[src/rtl/exp_pkg.sv]
// Shared constants and types for the iterative shift-add exponential unit.
//   LN2_Q62 : ln(2) in unsigned Q2.62
//   LN_TBL  : LN_TBL[k] = ln(1 + 2^-k) in unsigned Q2.62, k = 1..30
//   state_t : controller states
package exp_pkg;

  localparam logic [63:0] LN2_Q62 = 64'h2C5C_85FD_F473_DE6A;

  typedef logic [30:1][63:0] ln_tbl_t;

  // ln(1 + 2^-k) via the alternating series sum((-1)^(n+1) * 2^(-n*k) / n),
  // accumulated in Q4.124 and truncated to Q2.62.
  function automatic logic [63:0] ln1p_pow2(input int unsigned k);
    logic [127:0] acc;
    logic [127:0] term;
    acc = '0;
    for (int unsigned n = 1; n * k <= 32'd124; n++) begin
      term = (128'(1) << (32'd124 - n * k)) / 128'(n);
      if (n[0]) acc = acc + term;
      else      acc = acc - term;
    end
    return 64'(acc >> 62);
  endfunction

  // Built from k = 30 down to 1 so entry k lands at packed index k.
  function automatic ln_tbl_t build_ln_tbl();
    ln_tbl_t t;
    t = '0;
    for (int unsigned k = 30; k >= 1; k--) t = {t[29:1], ln1p_pow2(k)};
    return t;
  endfunction

  localparam ln_tbl_t LN_TBL = build_ln_tbl();

  typedef enum logic [1:0] {
    S_IDLE = 2'd0,
    S_INT  = 2'd1,
    S_FRAC = 2'd2,
    S_DONE = 2'd3
  } state_t;

endpackage

[src/rtl/exp_step.sv]
// One combinational shift-add step, shared by both phases.
//   x, y     : current residual and result
//   c        : constant to subtract (ln2 or ln(1+2^-k))
//   sh       : shift k for the add-shift mode
//   dbl      : 1 = integer phase (y*2), 0 = fractional phase (y + y>>k)
//   x_step_c : x - c (candidate residual)
//   y_step_c : stepped y (candidate result)
//   take_c   : x >= c, step should be applied
module exp_step #(
  parameter int unsigned W = 32
) (
  input  logic [W-1:0] x,
  input  logic [W-1:0] y,
  input  logic [W-1:0] c,
  input  logic [4:0]   sh,
  input  logic         dbl,
  output logic [W-1:0] x_step_c,
  output logic [W-1:0] y_step_c,
  output logic         take_c
);

  // Zero residual against an equal constant still takes the step.
  assign take_c   = (x >= c);
  assign x_step_c = x - c;
  assign y_step_c = dbl ? (y << 1) : (y + (y >> sh));

endmodule

[src/rtl/shift_add_exp_iter.sv]
// Iterative fixed-point exp(x), unsigned Q(W-FRAC).FRAC, one step per clock:
// INT_STEPS ln2 subtractions (y doubles) then ITER ln(1+2^-k) subtractions
// (y += y>>k). Optional overflow saturation under macro EXP_OVF_EN.
//   clk, rst            : clock, synchronous active-high reset
//   in_valid/in_ready   : argument handshake, in_x argument
//   out_valid/out_ready : result handshake, out_y = exp(in_x)
//   out_resid           : final residual (error diagnostic)
//   busy                : controller not idle
//   ovf                 : overflow (tied 0 unless EXP_OVF_EN)
module shift_add_exp_iter
  import exp_pkg::*;
#(
  parameter int unsigned W         = 32,
  parameter int unsigned FRAC      = 24,
  parameter int unsigned INT_STEPS = 6,
  parameter int unsigned ITER      = 16
) (
  input  logic         clk,
  input  logic         rst,
  input  logic         in_valid,
  output logic         in_ready,
  input  logic [W-1:0] in_x,
  output logic         out_valid,
  input  logic         out_ready,
  output logic [W-1:0] out_y,
  output logic [W-1:0] out_resid,
  output logic         busy,
  output logic         ovf
);

  localparam int unsigned SH      = 62 - FRAC;
  localparam int unsigned CNT_MAX = (ITER > INT_STEPS) ? ITER : INT_STEPS;
  localparam int unsigned CNT_W   = $clog2(CNT_MAX + 1);
  localparam logic [W-1:0] LN2    = W'(LN2_Q62 >> SH);
  localparam logic [W-1:0] ONE    = W'(1) << FRAC;

  state_t             state, state_nxt;
  logic [W-1:0]       xr, yr, xr_nxt, yr_nxt;
  logic [CNT_W-1:0]   cnt, cnt_nxt;
  logic               out_valid_nxt, busy_nxt;
  logic [W-1:0]       out_y_nxt, out_resid_nxt;
  logic [W-1:0]       c_frac, c_sel, x_step, y_step, xr_adv, yr_adv;
  logic               take, dbl, last_int, last_frac;

`ifdef EXP_OVF_EN
  logic ovf_r, ovf_r_nxt, ovf_nxt;
`endif

  // Constant select for k = cnt as a priority chain over the table.
  for (genvar k = 1; k <= ITER; k++) begin : g_c
    localparam logic [W-1:0] CK = W'(LN_TBL[k] >> SH);
    logic [W-1:0] acc;
    if (k == 1) begin : g_first
      assign acc = (cnt == CNT_W'(k)) ? CK : '0;
    end else begin : g_rest
      assign acc = (cnt == CNT_W'(k)) ? CK : g_c[k-1].acc;
    end
  end
  assign c_frac = g_c[ITER].acc;

  assign dbl       = (state == S_INT);
  assign c_sel     = dbl ? LN2 : c_frac;
  assign last_int  = (cnt == CNT_W'(INT_STEPS - 1));
  assign last_frac = (cnt == CNT_W'(ITER));

  exp_step #(.W(W)) u_step (
    .x        (xr),
    .y        (yr),
    .c        (c_sel),
    .sh       (5'(cnt)),
    .dbl      (dbl),
    .x_step_c (x_step),
    .y_step_c (y_step),
    .take_c   (take)
  );

  assign xr_adv = take ? x_step : xr;
  assign yr_adv = take ? y_step : yr;

  // Next-state and datapath control.
  always_comb begin
    state_nxt     = state;
    xr_nxt        = xr;
    yr_nxt        = yr;
    cnt_nxt       = cnt;
    out_valid_nxt = out_valid;
    out_y_nxt     = out_y;
    out_resid_nxt = out_resid;
    in_ready      = 1'b0;
    case (state)
      S_IDLE: begin
        in_ready = 1'b1;
        if (in_valid) begin
          xr_nxt    = in_x;
          yr_nxt    = ONE;
          cnt_nxt   = '0;
          state_nxt = S_INT;
        end
      end
      S_INT: begin
        xr_nxt = xr_adv;
        yr_nxt = yr_adv;
        if (last_int) begin
          cnt_nxt   = CNT_W'(1);
          state_nxt = S_FRAC;
        end else begin
          cnt_nxt = cnt + CNT_W'(1);
        end
      end
      S_FRAC: begin
        xr_nxt = xr_adv;
        yr_nxt = yr_adv;
        if (last_frac) begin
          state_nxt     = S_DONE;
          out_valid_nxt = 1'b1;
          out_resid_nxt = xr_adv;
`ifdef EXP_OVF_EN
          out_y_nxt     = ovf_r ? '1 : yr_adv;
`else
          out_y_nxt     = yr_adv;
`endif
        end else begin
          cnt_nxt = cnt + CNT_W'(1);
        end
      end
      S_DONE: begin
        if (out_ready) begin
          in_ready      = 1'b1;
          out_valid_nxt = 1'b0;
          state_nxt     = S_IDLE;
          // Back-to-back: accept the next argument in the handshake cycle.
          if (in_valid) begin
            xr_nxt    = in_x;
            yr_nxt    = ONE;
            cnt_nxt   = '0;
            state_nxt = S_INT;
          end
        end
      end
      default: state_nxt = S_IDLE;
    endcase
    busy_nxt = (state_nxt != S_IDLE);
  end

  // State and output registers.
  always_ff @(posedge clk) begin
    if (rst) begin
      state     <= S_IDLE;
      xr        <= '0;
      yr        <= '0;
      cnt       <= '0;
      out_valid <= 1'b0;
      out_y     <= '0;
      out_resid <= '0;
      busy      <= 1'b0;
    end else begin
      state     <= state_nxt;
      xr        <= xr_nxt;
      yr        <= yr_nxt;
      cnt       <= cnt_nxt;
      out_valid <= out_valid_nxt;
      out_y     <= out_y_nxt;
      out_resid <= out_resid_nxt;
      busy      <= busy_nxt;
    end
  end

`ifdef EXP_OVF_EN
  // Overflow: residual still >= ln2 once the integer phase is exhausted.
  always_comb begin
    ovf_r_nxt = ovf_r;
    ovf_nxt   = ovf;
    if (state == S_INT && last_int)    ovf_r_nxt = (xr_adv >= LN2);
    if (state == S_FRAC && last_frac)  ovf_nxt   = ovf_r;
    if (state == S_DONE && out_ready)  ovf_nxt   = 1'b0;
  end

  always_ff @(posedge clk) begin
    if (rst) begin
      ovf_r <= 1'b0;
      ovf   <= 1'b0;
    end else begin
      ovf_r <= ovf_r_nxt;
      ovf   <= ovf_nxt;
    end
  end
`else
  assign ovf = 1'b0;
`endif

endmodule

[config.mk]
export PLATFORM = ihp-sg13g2
export DESIGN_NAME = shift_add_exp_iter
export DESIGN_NICKNAME = d
export VERILOG_FILES = /design/src/rtl/exp_pkg.sv /design/src/rtl/exp_step.sv /design/src/rtl/shift_add_exp_iter.sv
export SDC_FILE = /design/constraint.sdc
export NUM_CORES = 1
export LEC_CHECK = 0
export BUFFER_PORTS_ARGS = -buffer_cell sg13g2_buf_4
export CAP_MARGIN = 40
export CORE_MARGIN = 35
export CORE_UTILIZATION = 58
export DETAILED_ROUTE_END_ITERATION = 6
export PLACE_DENSITY = 0.77
export SYNTH_ARGS = -nofsm -noshare
export SYNTH_HDL_FRONTEND = slang
export SYNTH_HIERARCHICAL = 1
export SYNTH_SLANG_ARGS = --single-unit
[constraint.sdc]
create_clock -name clk -period 6.6 [get_ports clk]
set_clock_uncertainty 0.2 [all_clocks]
set_input_delay 0.33 -clock clk [delete_from_list [all_inputs] [get_ports clk]]
set_output_delay 0.33 -clock clk [all_outputs]
set_load 0.01 [all_outputs]
==> results of run 1 <==
[area by class of cell]
cell class / instances / area (um2) / area share (%)
Multi-Input combinational cell: 1428 / 15000 / 54.2
Clock inverter: 9 / 49.0 / 0.177
Sequential cell: 137 / 6710 / 24.2
Tie cell: 156 / 1130 / 4.09
Timing Repair Buffer: 271 / 2740 / 9.88
Inverter: 98 / 552 / 1.99
Clock buffer: 49 / 1500 / 5.43
[worst min-delay path by stage]
stage,from,endpoint
4_1_cts,in_x[10],xr[10]
6_report,in_x[13],xr[13]
5_1_grt,in_x[25],xr[25]
3_3_place_gp,out_y[23],out_y[23]
2_1_floorplan,yr[10],yr[10]
3_5_place_dp,out_resid[14],out_resid[14]
[critical path, delay by kind of cell, from the launching register on]
| kind | cells | cell delay [ns] |
|---|---|---|
| AOI/OAI and AO/OA | 16 | 2.46 |
| and+or+nand+nor | 11 | 1.95 |
| buffers and inverters | 5 | 0.81 |
| DFF | 1 | 0.18 |
[power by group through the flow]
stage               combinational (W)  sequential (W)  clock, W
global placement             0.000385         0.00118         0
detailed placement           0.000393         0.00118         0
floorplan                    0.000328         0.00117         0
finish                       0.000405         0.00117   0.00104
CTS                          0.000399         0.00117   0.00105
global route                 0.000443         0.00117   0.00110
[layer usage]
metal	global-route usage, %	vias to the layer above	share of wire [%]
Metal5	0	-	0.030
Metal4	0.492	6	5.5
Metal3	14.4	507	42
Metal2	23.6	6070	52
Metal1	-	6820	-
[through the flow]
step / area, um2 / cells / total power, W / hold slack (ns) / worst slack, ns
6_report: 27700 / 2148 / 0.00262 / 0.0323 / 0.880
5_1_grt: 27700 / 2148 / 0.00271 / 0.00572 / 0.309
4_1_cts: 27700 / 2148 / 0.00262 / 0.00187 / 0.949
3_5_place_dp: 26100 / 2087 / 0.00157 / 0.106 / 1.02
3_3_place_gp: 26100 / 2087 / 0.00156 / 0.104 / 1.20
2_1_floorplan: 25200 / 1978 / 0.00150 / 0.0891 / 2.29
[registers in the layout, summed over array words and instances, names as in the netlist]
signal / count
out_resid: 32
out_y: 32
xr: 32
yr: 32
cnt: 5
state: 2
busy: 1
out_valid: 1
[cell families after synthesis]
group | synth area share, %
simple gates | 30.8
xor+xnor | 5.44
flops | 27.9
buf+inv | 9.62
mux | 11.3
compound gates | 14.9
other cells | 0.0604
[what timing repair did]
action / in CTS / in global routing
endpoints found under the hold margin: 3 / 0
resized for setup: 0 / 0
hold buffers: 3 / 0
[cell usage in the layout (no fill, tap or decap), types with 92 or more instances in the layout]
master    Yosys  layout
buf_1       105     165
o21ai_1     151     151
dfrbpq_1    137     137
tiehi         1     137
nand2b_1     92      92
buf_4        16     102
nor3_1      119     119
nand2_1     181     181
inv_1        94     103
nor2_1      248     248
a21oi_1     120     120
==> metrics, run 1 <==
commonest cells in the netlist 248 x nor2_1, 181 x nand2_1, 151 x o21ai_1; Total GRT Usage 9.37%; max cap viols 0; leak pwr 971 nW; height of the die 274 um; Die ar. 74800 um2; fillers 2075; Flop pwr share 44.7%; #FFs+latches synth 137; Arrival @ worst endpoint 5.76 ns; CP startpoint kind flip-flop; Core Area 40800 um2; WHS Path Cells 4; f_max 175 MHz; # IOs 104; number of global-route vias before repair 13100; Most used DFF post-synth dfrbpq_1; Req. time, crit path 6.65 ns; period utilization 86.7%; DRC 0; count of final setup violators 0; die width 274 um; Worst Reg-to-Reg Cells 32; internal reg-to-reg setup slack 0.88 ns; Int Pwr 0.00206 W; clk root buf buf_8; RSZ-0062 raised after global routing false; setup TNS 0 ns; Worst Setup Path Type flip-flop to flip-flop; Synth cell types 41; Longest Clk Path Bufs 3; global route overflow 0; Worst-path clk slew 0.03 ns; crit end category flip-flop; Hold Crit Class input port to flip-flop; Clk pwr share 39.9%; syn_area_per_cell 13.2 um2; Pwr Density 94.6 nW/um2; Reg-to-Reg Start cnt[0]; initial antenna violation count 0; switch share 21.1%; I/O Buffers 102; global-route wire length before repair 84500 um; Setup crit end yr[6]; status complete, but fails checks; Net Sw Power 0.000552 W; fin nets 2177; Ys Warns 4; fin util 67.9%; Initial Utilization 59.0%; Logic pwr share 15.5%; Well-Tap Cells 0; Metal3 Routed Length 22700 um; min Tclk post-route 5.72 ns; DRT Pass-1 Iters 5; failing checks max-fanout violations; Slew headroom 79.6%; Worst-Skew Late Latency 0.38 ns; Final Hold Vio Count 0; Max rail drop VDD 3900 uV; reg2reg end yr[6]; top-area cell type share of the netlist area 27.9%; post-DR wirelength/cell 24.9 um; largest net degree at the start of global routing 17; Area Overhead vs Synth 15.2%; Metal4 Wirelength 2950 um; gpl congestion 0.522; Mapped Area 24000 um2; Antenna Nets Post-Route 0; Critical Path Start cnt[0]; post-synthesis sequential area ratio 27.9%; CTS buffer count 49; worst slew pin tran 0.512 ns; dpl hpwl 42800 um; most numerous cell in the Yosys netlist nor2_1; share of cells above drive strength 1 7.77%; Metal2 wire length 27800 um; Synth area leader dfrbpq_1; via total after detailed routing 13400; final antenna diode count 0; Crit Path Max Fanout 8; slowest stage delay, CP 0.33 ns; TritonCTS clock tree done; total wire length 53400 um; Final Slew Violations 0; initial DRC count 828; Mapped Cells 1824; top area cells in the synthesized netlist dfrbpq_1 28%, nor2_1 7.5%, mux2_1 5.7%; via/cell ratio 6.24; CTS Sinks 137; max-fanout violation count 1; post-CTS setup buffer count 0; Worst path most repeated cell o21ai_1; row cnt 53; CP max-delay cell nor4_2; CTS HTree Levels 5
No activity file was read; power rests on OpenSTA's default activity.
==> run 2: changes to the inputs <==
--- a/config.mk
+++ b/config.mk
@@ -10,6 +10,8 @@
 export CORE_MARGIN = 35
 export CORE_UTILIZATION = 58
 export DETAILED_ROUTE_END_ITERATION = 6
+export GPL_ROUTABILITY_DRIVEN = 0
+export MAX_ROUTING_LAYER = Metal4
 export PLACE_DENSITY = 0.77
 export SYNTH_ARGS = -nofsm -noshare
 export SYNTH_HDL_FRONTEND = slang
==> constraint.sdc (replaced) <==
create_clock -name clk -period 5.3 [get_ports clk]
set_clock_uncertainty 0.2 [all_clocks]
set_input_delay 0.265 -clock clk [delete_from_list [all_inputs] [get_ports clk]]
set_output_delay 0.265 -clock clk [all_outputs]
set_load 0.01 [all_outputs]
==> metrics, run 2 (synthesis results as in run 1) <==
status complete, but fails checks; failing checks max-fanout violations; final antenna diode count 0; largest net degree at the start of global routing 17; # IOs 104; Worst-path clk slew 0.03 ns; via total after detailed routing 13700; Final Slew Violations 0; slowest stage delay, CP 0.25 ns; global route overflow 0; Metal3 Routed Length 22900 um; dpl hpwl 42900 um; Antenna Nets Post-Route 0; crit end category flip-flop; f_max 199 MHz; WHS Path Cells 2; DRC 0; global-route wire length before repair 86600 um; DRT Pass-1 Iters 5; Longest Clk Path Bufs 3; CTS buffer count 49; DR top layer Metal4; commonest cells after routing, fill and taps aside 248 x nor2_1, 180 x nand2_1, 162 x buf_1; Slew headroom 79.9%; height of the die 274 um; initial antenna violation count 0; Power Total 0.00330 W; Arrival @ worst endpoint 5.04 ns; design area 28500 um2; leak pwr 940 nW; CP max-delay cell nor4_1; cell area after placement 26200 um2; worst slew pin tran 0.505 ns; Well-Tap Cells 0; Final Hold Vio Count 0; Initial Utilization 59.0%; number of global-route vias before repair 13400; Max rail drop VDD 2530 uV; WHS 0.114 ns; TritonCTS clock tree done; Metal4 Wirelength 2850 um; total wire length 54800 um; min Tclk post-route 5.01 ns; Pwr Density 116 nW/um2; Cell Count, Final, Fillers Out 2204; initial DRC count 978; row cnt 53; count of final setup violators 0; share of cells above drive strength 1 9.26%; Hold Crit Class flip-flop to flip-flop; Worst Setup Path Type flip-flop to flip-flop; clk root buf buf_8; via/cell ratio 6.20; Worst Reg-to-Reg Cells 35; Die ar. 74800 um2; Core Area 40800 um2; CTS HTree Levels 5; period utilization 94.6%; Crit Path Max Fanout 8; CP startpoint kind flip-flop; Area Overhead vs Synth 18.7%; max cap viols 0; post-DR wirelength/cell 24.8 um; fin nets 2233; max-fanout violation count 1; commonest non-fill, non-tap cell in the layout nor2_1; die width 274 um; Metal2 wire length 29000 um; Total GRT Usage 13.2%; Worst-Skew Late Latency 0.38 ns; I/O Buffers 102; Req. time, crit path 5.32 ns; CTS Sinks 137; Cell Count Post-Placement 2101
-- run 2: routing by layer --
layer / GRT usage [%] / vias up
Metal2: 24.7 / 6213
Metal3: 14.5 / 515
Metal1: - / 6944
Metal5: - / -
Metal4: 0.191 / 0
-- run 2: layout make-up --
class	count	area, um2
multi-input combinational	1428	15100
clock inverter	9	49.0
tie	156	1130
inverter	98	553
clock buffer	49	1500
timing repair buffer	327	3520
sequential	137	6710
fill	2011	12200
-- run 2: timing repair --
action | CTS | global route
hold buffers | 35 | 0
resized for setup | 0 | 25
setup buffers | 2 | 8
cloned | 0 | 0
endpoints found under the hold margin | 36 | 0
endpoints found under the setup margin | 2 | 123
pin swaps | 2 | 7
-- run 2: path summary, 6_finish.rpt --
path	startpoint	to	slack, ns
max	cnt[0]	out_y[20]	0.29
max reg2reg	cnt[0]	out_y[20]	0.29
min reg2reg	out_y[27]	out_y[27]	0.11
min	out_y[27]	out_y[27]	0.11
-- run 2: power by group --
part           internal, W  total [W]  switching, W
sequential         0.00143    0.00145     0.0000220
combinational     0.000262   0.000535      0.000272
clock             0.000900    0.00131      0.000407
total              0.00259    0.00330      0.000701
-- run 2: through the flow --
step	setup WS, ns	utilization [%]	TNS [ns]
global placement	0.144	64.3	0
floorplan	0.986	-	0
finish	0.286	70.0	0
CTS	0.00876	69.6	0
detailed placement	-0.0721	64.3	-0.115
global route	-0.0405	70.0	-0.246
-- run 2: critical path, delay by kind of cell, from the launching register on --
family / cells / cell delay [ns]
buffers and inverters: 8 / 1.12
DFF: 1 / 0.24
AOI/OAI and AO/OA: 14 / 1.87
and+or+nand+nor: 13 / 1.43
==> run 3: changes to the inputs <==
--- a/config.mk
+++ b/config.mk
@@ -8,11 +8,11 @@
 export BUFFER_PORTS_ARGS = -buffer_cell sg13g2_buf_4
 export CAP_MARGIN = 40
 export CORE_MARGIN = 35
-export CORE_UTILIZATION = 58
+export CORE_UTILIZATION = 50
 export DETAILED_ROUTE_END_ITERATION = 6
 export GPL_ROUTABILITY_DRIVEN = 0
 export MAX_ROUTING_LAYER = Metal4
-export PLACE_DENSITY = 0.77
+export PLACE_DENSITY = 0.67
 export SYNTH_ARGS = -nofsm -noshare
 export SYNTH_HDL_FRONTEND = slang
 export SYNTH_HIERARCHICAL = 1
==> metrics, run 3 (synthesis results as in run 1) <==
Crit Path Max Fanout 8; max-fanout violation count 1; # IOs 104; CTS buffer count 49; TritonCTS clock tree done; largest net degree at the start of global routing 17; DRT Pass-1 Iters 5; commonest cells after routing, fill and taps aside 248 x nor2_1, 198 x buf_1, 181 x nand2_1; dpl hpwl 44200 um; status complete, but fails checks; initial antenna violation count 0; share of cells above drive strength 1 8.59%; f_max 198 MHz; Cell Count, Final, Fillers Out 2234; period utilization 95.5%; crit end category flip-flop; WHS 0.113 ns; switch share 21.8%; DRC 0; CP max-delay cell dfrbpq_1; number of global-route vias before repair 13400; Final Hold Vio Count 0; Worst path most repeated cell buf_1; slowest stage delay, CP 0.27 ns; fin nets 2263; commonest non-fill, non-tap cell in the layout nor2_1; CP startpoint kind flip-flop; Worst Path Buf+Inv 28; I/O Buffers 102; worst slew pin tran 0.433 ns; Hold Crit Class flip-flop to flip-flop; post-DR wirelength/cell 25.1 um; Flop pwr share 43.6%; via/cell ratio 6.10; Clk pwr share 39.5%; min Tclk post-route 5.06 ns; row cnt 57; max cap viols 0; Max rail drop VDD 2890 uV; CTS Sinks 137; Net Sw Power 0.000726 W; global route overflow 0; Int Pwr 0.00261 W; Arrival @ worst endpoint 5.10 ns; Slew headroom 82.7%; Req. time, crit path 5.33 ns; Worst Setup Path Type flip-flop to flip-flop; final antenna diode count 0; height of the die 289 um; clk root buf buf_8; Area Overhead vs Synth 19.4%; global-route wire length before repair 87900 um; die width 289 um; Well-Tap Cells 0; count of final setup violators 0; Worst-Skew Late Latency 0.38 ns; Pwr Density 116 nW/um2; Worst-path clk slew 0.03 ns; CP delay by family, top buffers and inverters; Logic pwr share 16.9%; CTS HTree Levels 5; Longest Clk Path Bufs 3; Core Area 47200 um2; via total after detailed routing 13600; area of the multi-input gates 15000 um2; setup TNS 0 ns; register area 6710 um2; Antenna Nets Post-Route 0; Final Slew Violations 0; Die ar. 83700 um2; Cell Count Post-Placement 2103; total wire length 56100 um; initial DRC count 896; Initial Utilization 51.0%; leak pwr 1300 nW; failing checks max-fanout violations; Total GRT Usage 11.7%; fillers 2616
-- run 3: cell types whose count changed in the layout (fill, tap and decap cells not counted) --
cell / delta
nor3_2: -1
buf_1: +36
nand2b_1: +2
nand2_1: +1
nand2_2: -1
buf_2: -3
nor3_1: +1
nor2b_2: -1
nand2b_2: -2
inv_2: -1
inv_1: +1
buf_4: -3
nor2b_1: +1
-- run 3: cell type report --
cell class                      count  area share [%]
Tie cell                          156            3.95
Clock inverter                      9           0.171
Inverter                           98            1.92
Clock buffer                       49            5.24
Timing Repair Buffer              357            12.9
Multi-Input combinational cell   1428            52.4
Sequential cell                   137            23.4
-- run 3: what timing repair did --
item / 4_1_cts / 5_1_grt
gates resized for setup: 0 / 8
setup buffers: 0 / 38
endpoints found under the hold margin: 37 / 0
setup endpoints to repair: 0 / 115
hold buffers: 35 / 0
-- run 3: routing by layer --
| metal | vias to the layer above | routed length (um) | track usage [%] |
|---|---|---|---|
| Metal1 | 6996 | - | - |
| Metal2 | 6181 | 30400 | 21.9 |
| Metal3 | 444 | 23500 | 12.8 |
| Metal4 | 0 | 2230 | 0.110 |
| Metal5 | - | 0 | - |
-- run 3: path summary, 6_finish.rpt --
kind | slack, ns | cells past startpoint | from | to
setup / recovery | 0.24 | 47 | cnt[0] | out_resid[21]
hold / removal | 0.11 | 2 | out_y[20] | out_y[20]
setup reg to reg | 0.24 | 47 | cnt[0] | out_resid[21]
hold reg to reg | 0.11 | 2 | out_y[20] | out_y[20]
-- run 3: power groups by stage --
stage / Combinational, W / Sequential (W) / Clock (W)
2_1_floorplan: 0.000408 / 0.00146 / 0
3_3_place_gp: 0.000489 / 0.00147 / 0
3_5_place_dp: 0.000497 / 0.00147 / 0
4_1_cts: 0.000519 / 0.00146 / 0.00133
5_1_grt: 0.000616 / 0.00146 / 0.00138
6_report: 0.000563 / 0.00146 / 0.00132
-- run 3: through the flow --
stage	power [W]	cell area, um2	setup WS, ns	util (%)
3_5_place_dp	0.00196	26200	0.157	55.7
6_report	0.00334	28700	0.237	60.8
3_3_place_gp	0.00196	26200	0.343	55.7
4_1_cts	0.00331	28400	0.152	60.2
2_1_floorplan	0.00187	25200	0.986	-
5_1_grt	0.00346	28700	-0.109	60.8
-- run 3: worst reg2reg max path: cells and delay by family, from the launching register on --
kind / cells / stage delay (ns)
AOI/OAI and AO/OA: 4 / 0.52
buffers and inverters: 28 / 2.12
and+or+nand+nor: 13 / 1.57
muxes: 1 / 0.13
xor gates and xnor gates: 1 / 0.12
DFF: 1 / 0.27
